`config.mk`:
```
export PLATFORM = asap7
export DESIGN_NAME = srl32_iter
export DESIGN_NICKNAME = d
export VERILOG_FILES = /design/src/rtl/srl32_iter.sv
export SDC_FILE = /design/constraint.sdc
export NUM_CORES = 1
export LEC_CHECK = 0
export BUFFER_PORTS_ARGS = -buffer_cell BUFx2_ASAP7_75t_R
export CAP_MARGIN = 15
export CORE_MARGIN = 1
export CORE_UTILIZATION = 59
export CORNER = BC
export CTS_BUF_LIST = BUFx4_ASAP7_75t_R
export CTS_CLUSTER_DIAMETER = 50
export DETAILED_ROUTE_END_ITERATION = 12
export HOLD_SLACK_MARGIN = 15.0
export MAX_ROUTING_LAYER = M5
export PLACE_DENSITY = 0.95
export SYNTH_ARGS = -nofsm -noshare
export SYNTH_HDL_FRONTEND = slang
export SYNTH_SLANG_ARGS = --single-unit
```
`constraint.sdc`:
```
# times in ps, capacitances in fF
create_clock -name clk -period 250 [get_ports clk]
set_clock_uncertainty 10 [all_clocks]
set_input_delay 62.5 -clock clk [delete_from_list [all_inputs] [get_ports clk]]
set_output_delay 62.5 -clock clk [all_outputs]
set_load 5 [all_outputs]
```
`src/rtl/srl32_iter.sv`:
```
// Multi-cycle iterative right shifter (logical / arithmetic), up to STEP bits per cycle.
// Operands follow sll32: A holds the shift amount, B holds the data.
module srl32_iter #(
    parameter int unsigned STEP = 4
) (
    input  logic        clk,
    input  logic        rst_n,
    input  logic        start,
    input  logic        arith,
    input  logic [31:0] A,
    input  logic [31:0] B,
    output logic        busy,
    output logic        done,
    output logic [31:0] res
);

    localparam logic [1:0] ST_IDLE  = 2'd0;
    localparam logic [1:0] ST_SHIFT = 2'd1;
    localparam logic [1:0] ST_DONE  = 2'd2;

    localparam logic [4:0] STEP5 = 5'(STEP);

    logic [1:0]  state_q, state_d;
    logic [31:0] data_q, data_d;
    logic [31:0] res_q, res_d;
    logic [4:0]  cnt_q, cnt_d;
    logic        fill_q, fill_d;

    logic        last_step;
    logic [4:0]  shamt;
    logic [31:0] shifted;
    logic        unused_a_hi;

    assign unused_a_hi = ^A[31:5];

    // fill_q holds the actual vacated-bit value (arith & B[31]), not just the mode flag.
    assign last_step = (cnt_q <= STEP5);
    assign shamt     = last_step ? cnt_q : STEP5;
    assign shifted   = 32'({{32{fill_q}}, data_q} >> shamt);

    always_comb begin
        state_d = state_q;
        data_d  = data_q;
        res_d   = res_q;
        cnt_d   = cnt_q;
        fill_d  = fill_q;
        case (state_q)
            ST_IDLE: begin
                if (start) begin
                    data_d  = B;
                    cnt_d   = A[4:0];
                    fill_d  = arith & B[31];
                    state_d = ST_SHIFT;
                end
            end
            ST_SHIFT: begin
                data_d = shifted;
                if (last_step) begin
                    res_d   = shifted;
                    cnt_d   = 5'd0;
                    state_d = ST_DONE;
                end else begin
                    cnt_d = cnt_q - STEP5;
                end
            end
            ST_DONE: begin
                state_d = ST_IDLE;
            end
            default: begin
                state_d = ST_IDLE;
            end
        endcase
    end

    always_ff @(posedge clk or negedge rst_n) begin
        if (!rst_n) begin
            state_q <= ST_IDLE;
            data_q  <= 32'd0;
            res_q   <= 32'd0;
            cnt_q   <= 5'd0;
            fill_q  <= 1'b0;
        end else begin
            state_q <= state_d;
            data_q  <= data_d;
            res_q   <= res_d;
            cnt_q   <= cnt_d;
            fill_q  <= fill_d;
        end
    end

    assign busy = (state_q != ST_IDLE);
    assign done = (state_q == ST_DONE);
    assign res  = res_q;

endmodule

```
==> reports/summary.txt, run 1 <==
M2 WL - 563 µm
unique cell type count in the Yosys netlist - 32
share of cells above drive strength 1 - 39.9%
Multi-input gate area - 45.7 µm²
sequential share of power - 28.3%
commonest non-fill, non-tap cell in the layout - BUFx2
Slew @ Worst Pin - 107 ps
top cell type's share of synthesized area - 34.2%
worst min-delay path class - input pin to flop
setup_tns - 0 ps
gr usage total - 15.4%
Req. time, crit path - 274 ps
diode count - 0
final hold vios - 0
Synth area leader - DFFASRHQNx1
Port Buf Inserts - 74
GP Congestion - 0.617
data arrival time of the critical path - 258 ps
first-pass GRT wire length - 2800 µm
Seq/Total Area, Yosys - 34.2%
DR WL/cell - 2.31 µm
Post-CTS Setup Bufs - 0
placed cell count - 732
Pwr per Cell Area - 41800 mW/mm²
Initial Util - 60.9%
final worst path period share - 93.6%
Detailed Place HPWL - 1240 µm
# fillers - 594
vias in the first global route - 5528
die area - 186 µm²
row count - 42
clk buf depth - 2
CTS tree - built
Overflow after GRT - 0
worst path cell trace - AND2x2, AND4x1, AOI211x1, OA31x2, OA211x2
First-pass DRT Iterations - 6
Die Y - 13.6 µm
P_leak - 41.2 nW
clock root cell - BUFx4
Skew-Pair Late Insertion Delay - 48 ps
headroom to the max-slew limit - 66.6%
routed vias - 5987
Die X - 13.6 µm
CP max stage cell - DFFASRHQNx1
unrepaired setup endpoints after global routing - false
largest net degree at the start of global routing - 73
TritonCTS Buffers - 9
Startpoint Class - flop
max-slew violations - 0
Post-Syn Instances - 529
Final min period - 234 ps
Iteration-0 DRC Markers - 165
critical path type - flop to flop
Final Non-Filler Cells - 751
internal power - 1.98 mW
CP Buf/Inv Count - 0
M4 wire len - 251 µm
CTS Sinks - 72
logic gate share of total power - 64.7%
final setup vio count - 0
Synth warnings - 1
most frequent cells in the layout - BUFx2 (77), DFFASRHQNx1 (72), TIEHIx1 (72), AND2x2 (47), AOI21x1 (47)
top cells by area, synth - DFFASRHQNx1 (34%), AO211x2 (10%), AOI21x1 (6.9%)
Layout area overhead - 13.4%
Top Ports - 102
Slowest Stage Delay on Critical Path - 65 ps
wirelength, routed - 1740 µm
number of synthesized register bits - 72
Routed Antenna Nets - 0
routed vias/inst - 7.97
routed wl M3 - 861 µm
Crit Path Max Fanout - 30
clock share of power - 7.1%
FF+latch area - 27.3 µm²
top cell family by delay on the critical path - simple AND/OR/NAND/NOR gates
Core Footprint - 131 µm²
Post-Syn Area - 79.9 µm²
Crit. End Element - flop
Sw Pwr - 1.81 mW
Sw Share - 47.8%
max-cap viol count - 0
DRC - 0
nets - 730
Clock Pin Slew Worst Setup and Hold Paths - 18 ps
htree depth - 3
Post-Syn Area per Cell - 0.151 µm²
outcome - finished clean
maximum VDD drop - 11.6 mV
fmax - 4.27 GHz
==> tightest hold or removal path, delay by kind of cell <==
family / cells / cell delay, ps
buffers and inverters: 1 / 12
AO/OA/AOI/OAI: 2 / 15
==> synth_stat cells, drive strengths merged <==
cell        n
AND2       47
AO31       17
NOR2        7
INV        46
OAI22       8
OA31        2
NAND3       1
OR2         1
AO21       25
AOI211     28
AOI21      47
AO211      35
OA222       1
OA211      33
OR4         3
OAI21       4
BUF        54
AO32        7
NAND2      34
AND4       29
AND3        8
AO221       5
DFFASRHQN  72
TIEHI       1
OR3         9
OA21        5
==> state kept, by name, summed over array words and instances (netlist names) <==
name     cells
cnt_q        5
state_q      2
data_q      32
res         32
fill_q       1
==> layer usage <==
metal  global-route usage, %  part of all wire (%)
M2                      26.9                    32
M3                      23.7                    50
M4                      3.80                    14
M5                      3.27                   3.6
M6                         -                     0
M7                         -                     0
==> timing repair <==
item,CTS,global route
hold endpoints to repair,0,3
resized for setup,0,0
hold buffers,0,3
==> power groups by stage <==
stage	combinational (mW)	sequential, mW	clock (mW)
after floorplan	2.17	1.01	0
after global placement	2.38	1.06	0
after detailed placement	2.42	1.08	0
after CTS	2.43	1.07	0.267
after global routing	2.53	1.08	0.280
final	2.45	1.07	0.268
==> per-stage QoR <==
step                area [µm²]  hold WS, ps  setup slack (ps)  power (mW)  utilization, %
CTS                       90.3         15.9              20.0        3.76            68.9
global placement          88.9         28.6              28.4        3.44            67.8
detailed placement        88.9         28.9              24.5        3.50            67.8
global route              90.6         17.5              12.3        3.90            69.1
floorplan                 83.0         27.3              49.2        3.18               -
finish                    90.6         19.5              16.0        3.79            69.1
==> worst paths after layout <==
kind	from	endpoint	slack [ps]	cells after the start
setup / recovery	cnt_q[3]	data_q[4]	16	5
hold / removal	B[28]	data_q[28]	20	3
setup reg to reg	cnt_q[3]	data_q[4]	16	5
hold reg to reg	res[14]	res[14]	30	1
max in group asynchronous	rst_n	data_q[12]	175	2
min in group asynchronous	rst_n	state_q[0]	20	2
==> kinds of logic after synthesis <==
kind of cell | after synthesis | share of synthesized area, %
other | 1 | 0.0548
buffers and inverters | 100 | 8.58
AO/OA/AOI/OAI | 217 | 41.1
AND/OR/NAND/NOR | 139 | 16.0
flip-flops | 72 | 34.2
==> cell type report <==
cell class | instances | share of cell area [%]
Multi-Input combinational cell | 356 | 50.4
Clock inverter | 5 | 0.338
Inverter | 46 | 2.24
Tap cell | 84 | 2.70
Clock buffer | 11 | 1.24
Timing Repair Buffer | 105 | 9.42
Sequential cell | 72 | 30.1
Tie cell | 72 | 3.48
Note: power is estimated with default switching activity, not from simulation.
==> run 2: changes to the inputs <==
--- a/config.mk
+++ b/config.mk
@@ -5,6 +5,7 @@
 export SDC_FILE = /design/constraint.sdc
 export NUM_CORES = 1
 export LEC_CHECK = 0
+export ABC_AREA = 1
 export BUFFER_PORTS_ARGS = -buffer_cell BUFx2_ASAP7_75t_R
 export CAP_MARGIN = 15
 export CORE_MARGIN = 1
==> run 2 against run 1 <==
- clock power is 1% lower
- combinational power about the same
- sequential share of layout area up 0.40 points
- register-to-register slack worse by 7 ps
- synthesized cell count is 12% higher
- power decreased by 3.7%
- largest cell class unchanged
- worst setup slack worse by 6.9 ps
- via count down 3.6%
- sequential power down 15%
- fmax decreased by 2.9%
==> reports/summary.txt, run 2 <==
critical path type - flop to flop
Post-Syn Instances - 594
Iteration-0 DRC Markers - 100
Overflow after GRT - 0
final worst path period share - 96.4%
fmax - 4.15 GHz
Req. time, crit path - 274 ps
data arrival time of the critical path - 265 ps
CTS tree - built
max-slew violations - 0
routed vias/inst - 6.96
most frequent cells in the layout - NAND2x1 (127), OAI21x1 (108), BUFx2 (80), DFFASRHQNx1 (72), TIEHIx1 (72)
DR WL/cell - 1.98 µm
P_leak - 42.9 nW
Slowest Stage Delay on Critical Path - 64 ps
Synth warnings - 1
Top Ports - 102
most frequent cell after synthesis - NAND2x1
logic gate share of total power - 67.8%
wirelength, routed - 1640 µm
Detailed Place HPWL - 1240 µm
number of synthesized register bits - 72
Clock Pin Slew Worst Setup and Hold Paths - 18 ps
maximum VDD drop - 14.0 mV
Port Buf Inserts - 74
Final min period - 241 ps
Initial Util - 59.9%
max-cap viol count - 0
Sw Pwr - 2.01 mW
largest net degree at the start of global routing - 52
CP max stage cell - DFFASRHQNx1
clock root cell - BUFx4
htree depth - 3
CP most frequent cell - NAND2x1
final setup vio count - 0
gr usage total - 15.2%
top cell type's share of synthesized area - 35.3%
unrepaired setup endpoints after global routing - false
unique cell type count in the Yosys netlist - 28
Synth area leader - DFFASRHQNx1
Final Non-Filler Cells - 830
Die Y - 13.5 µm
Crit. End Element - flop
First-pass DRT Iterations - 2
Primary FF master, synth - DFFASRHQNx1
Routed Antenna Nets - 0
clk buf depth - 2
nets - 809
Core Footprint - 129 µm²
worst min-delay path class - input pin to flop
row count - 42
sequential share of power - 25.0%
DRC - 0
GP Congestion - 0.618
# fillers - 666
Skew-Pair Late Insertion Delay - 48 ps
outcome - finished clean
Startpoint Class - flop
Crit Path Max Fanout - 14
commonest non-fill, non-tap cell in the layout - NAND2x1
Post-Syn Area per Cell - 0.130 µm²
Post-Syn Area - 77.4 µm²
share of cells above drive strength 1 - 20.5%
routed vias - 5773
TritonCTS Buffers - 9
Layout area overhead - 15.5%
internal power - 1.64 mW
diode count - 0
Seq/Total Area, Yosys - 35.3%
asr flop ratio synth - 100%
Pwr per Cell Area - 40800 mW/mm²
CTS Sinks - 72
synth cell count leaders - NAND2x1 (127), OAI21x1 (108), DFFASRHQNx1 (72)
Die X - 13.5 µm
worst path cell trace - NAND2x1, NOR2x2, NAND2x2, NAND2x1, AO21x1, NAND2x1, OAI21x1, NAND2x1
setup_tns - 0 ps
top cells by area, synth - DFFASRHQNx1 (35%), OAI21x1 (16%), NAND2x1 (14%)
die area - 181 µm²
final hold vios - 0
vias in the first global route - 5592
placed cell count - 808
Sw Share - 55.2%
Slew @ Worst Pin - 124 ps
headroom to the max-slew limit - 61.3%
first-pass GRT wire length - 2680 µm
clock share of power - 7.2%
Post-CTS Setup Bufs - 0
-- run 2: cells by family after synthesis --
logic type / Yosys count / synth area share (%)
AOI/OAI and AO/OA: 203 / 29.8
buffers and inverters: 108 / 8.06
DFF: 72 / 35.3
other: 1 / 0.0565
and+or+nand+nor: 210 / 26.8
-- run 2: what timing repair did --
action,4_1_cts,5_1_grt
endpoints found under the hold margin,19,5
hold buffers,1,5
setup endpoints to repair,0,8
resized for setup,0,1
-- run 2: metrics by stage --
stage	util (%)	hold slack, ps	area, µm²	total power [mW]	setup WS, ps
6_report	69.2	17.7	89.4	3.65	9.08
5_1_grt	69.2	15.2	89.4	3.77	3.38
4_1_cts	68.9	15.3	89.0	3.64	4.78
3_5_place_dp	67.7	28.2	87.5	3.38	8.00
3_3_place_gp	67.7	28.1	87.5	3.34	10.8
2_1_floorplan	-	26.9	80.5	3.05	26.2
-- run 2: worst max-delay path, delay by kind of cell, from the launching register on --
kind            cells  cell delay [ps]
compound gates      2               30
flops               1               64
simple gates        6              114
-- run 2: worst paths after layout --
path	start	end	slack (ps)	depth (start not counted)
worst min register to register	res[16]	res[16]	28	1
worst min-delay path	B[0]	data_q[0]	18	3
min in group asynchronous	rst_n	res[20]	22	2
max in group asynchronous	rst_n	data_q[21]	128	3
worst max-delay path	cnt_q[2]	data_q[25]	9	8
worst max register to register	cnt_q[2]	data_q[25]	9	8
-- run 2: cell type report --
cell class              instances  area, µm²  area share, %
flip-flops and latches         72       27.3           30.5
inverters                      74       3.37           3.77
clock buffers                   9      0.919           1.03
multi-input cells             413       43.8           49.0
repair buffers                 99       7.90           8.84
well taps                      84       2.45           2.74
clock inverters                 7      0.481          0.538
tie cells                      72       3.15           3.52
-- run 2: metal layers --
layer	wire, µm	GRT usage, %	share of wire, %
M2	527	25.6	32
M3	871	25.1	53
M4	181	2.13	11
M5	62	3.94	3.8
M6	0	-	0
M7	0	-	0
-- run 2: power by group through the flow --
stage,logic [mW],registers [mW],clock network [mW]
after floorplan,2.16,0.892,0
after global placement,2.42,0.919,0
after detailed placement,2.45,0.924,0
after CTS,2.46,0.912,0.266
after global routing,2.57,0.924,0.281
final,2.47,0.912,0.264
==> run 3: changes to the inputs <==
==> constraint.sdc (replaced) <==
# times in ps, capacitances in fF
create_clock -name clk -period 270 [get_ports clk]
set_clock_uncertainty 10 [all_clocks]
set_input_delay 67.5 -clock clk [delete_from_list [all_inputs] [get_ports clk]]
set_output_delay 67.5 -clock clk [all_outputs]
set_load 5 [all_outputs]
==> run 3 against run 2 <==
- core utilization shrank 0.53 points
- largest cell class unchanged
- via count grew 0.57%
- critical path type unchanged
- worst hold slack gained 0.88 ps
- fmax shrank 5.1%
==> reports/summary.txt, run 3 (same netlist as run 2, synthesis figures left out) <==
Core Footprint - 129 µm²
M2 WL - 532 µm
most frequent cells in the layout - NAND2x1 (127), OAI21x1 (108), BUFx2 (74), DFFASRHQNx1 (72), TIEHIx1 (72)
max-cap viol count - 0
gr usage total - 15.4%
FF+latch area - 27.3 µm²
TritonCTS Buffers - 9
row count - 42
clk buf depth - 2
Die X - 13.5 µm
Layout area overhead - 14.6%
DR WL/cell - 2.01 µm
die area - 181 µm²
critical path type - flop to flop
Detailed Place HPWL - 1240 µm
post-cts resize count - 0
Port Buf Inserts - 74
routed vias - 5806
nets - 802
headroom to the max-slew limit - 69.4%
unrepaired setup endpoints after global routing - false
Pwr per Cell Area - 38000 mW/mm²
# fillers - 667
M4 wire len - 175 µm
Req. time, crit path - 302 ps
wirelength, routed - 1660 µm
Post-CTS Setup Bufs - 0
clock root cell - BUFx4
Iteration-0 DRC Markers - 151
htree depth - 3
first-pass GRT wire length - 2720 µm
Routed Antenna Nets - 0
final setup vio count - 0
Skew-Pair Late Insertion Delay - 48 ps
outcome - finished clean
P_leak - 42.3 nW
Multi-input gate area - 43.8 µm²
Final min period - 254 ps
post-route cell area - 88.7 µm²
worst hold slack - 18.6 ps
fmax - 3.94 GHz
final hold vios - 0
Startpoint Class - flop
worst min-delay path class - input pin to asynchronous set/reset pin
maximum VDD drop - 13.6 mV
Crit Path Max Fanout - 22
worst r2r src - cnt_q[3]
Crit. End Element - flop
setup_tns - 0 ps
routed wl M3 - 887 µm
routed vias/inst - 7.05
Top Ports - 102
Slew @ Worst Pin - 97.9 ps
Die Y - 13.5 µm
post-place instance area - 87.2 µm²
CTS Hold Bufs - 0
Initial Util - 59.9%
CTS tree - built
diode count - 0
CP startpoint - cnt_q[3]
max-slew violations - 0
Clock Pin Slew Worst Setup and Hold Paths - 16 ps
total power draw - 3.37 mW
Overflow after GRT - 0
GP Congestion - 0.625
DRC - 0
commonest non-fill, non-tap cell in the layout - NAND2x1
data arrival time of the critical path - 286 ps
vias in the first global route - 5691
final worst path period share - 94.0%
largest net degree at the start of global routing - 52
First-pass DRT Iterations - 4
share of cells above drive strength 1 - 19.8%
CTS Sinks - 72
[run 3: cell types whose count changed in the layout (fill, tap and decap cells not counted)]
cell,previous run,this run
BUFx4,9,11
BUFx3,12,14
INVx3,4,1
INVx4,2,1
BUFx2,80,74
INVx2,7,9
BUFx6f,7,4
[run 3: through the flow]
stage	std cells	utilization [%]	worst slack, ps
floorplan	665	-	46.2
global placement	807	67.5	26.6
detailed placement	807	67.5	20.5
CTS	823	68.6	18.1
global route	823	68.6	11.4
finish	823	68.6	16.1
[run 3: area by class of cell]
cell class,count,area share (%)
Inverter,74,3.78
Timing Repair Buffer,92,8.12
Clock buffer,11,1.27
Sequential cell,72,30.8
Tap cell,84,2.76
Clock inverter,5,0.345
Multi-Input combinational cell,413,49.4
Tie cell,72,3.55
[run 3: critical path, stage by stage (launching register included)]
cell,delay [ps]
DFFASRHQNx1,63
NAND3x2,34
BUFx6f,27
NOR2x2,13
INVx2,35
NOR2x1,27
OAI21x1,19
OAI21x1,10
[run 3: routing by layer]
layer	track usage, %	part of all wire [%]	vias to the layer above
M7	-	0	-
M6	-	0	0
M5	4.15	3.7	0
M4	2.11	11	69
M3	25.6	53	445
M2	25.7	32	3151
M1	-	-	2141
[run 3: worst paths after layout]
check,endpoint,slack (ps),depth (start not counted)
max in group asynchronous,cnt_q[3],161,2
hold reg to reg,res[29],28,1
min in group clk,data_q[27],22,3
setup / recovery,res[18],16,7
setup reg to reg,res[18],16,7
hold / removal,res[20],19,1
[run 3: where the power goes]
group	internal, mW	switching, mW
clock network	0.103	0.143
logic	0.734	1.54
registers	0.676	0.176
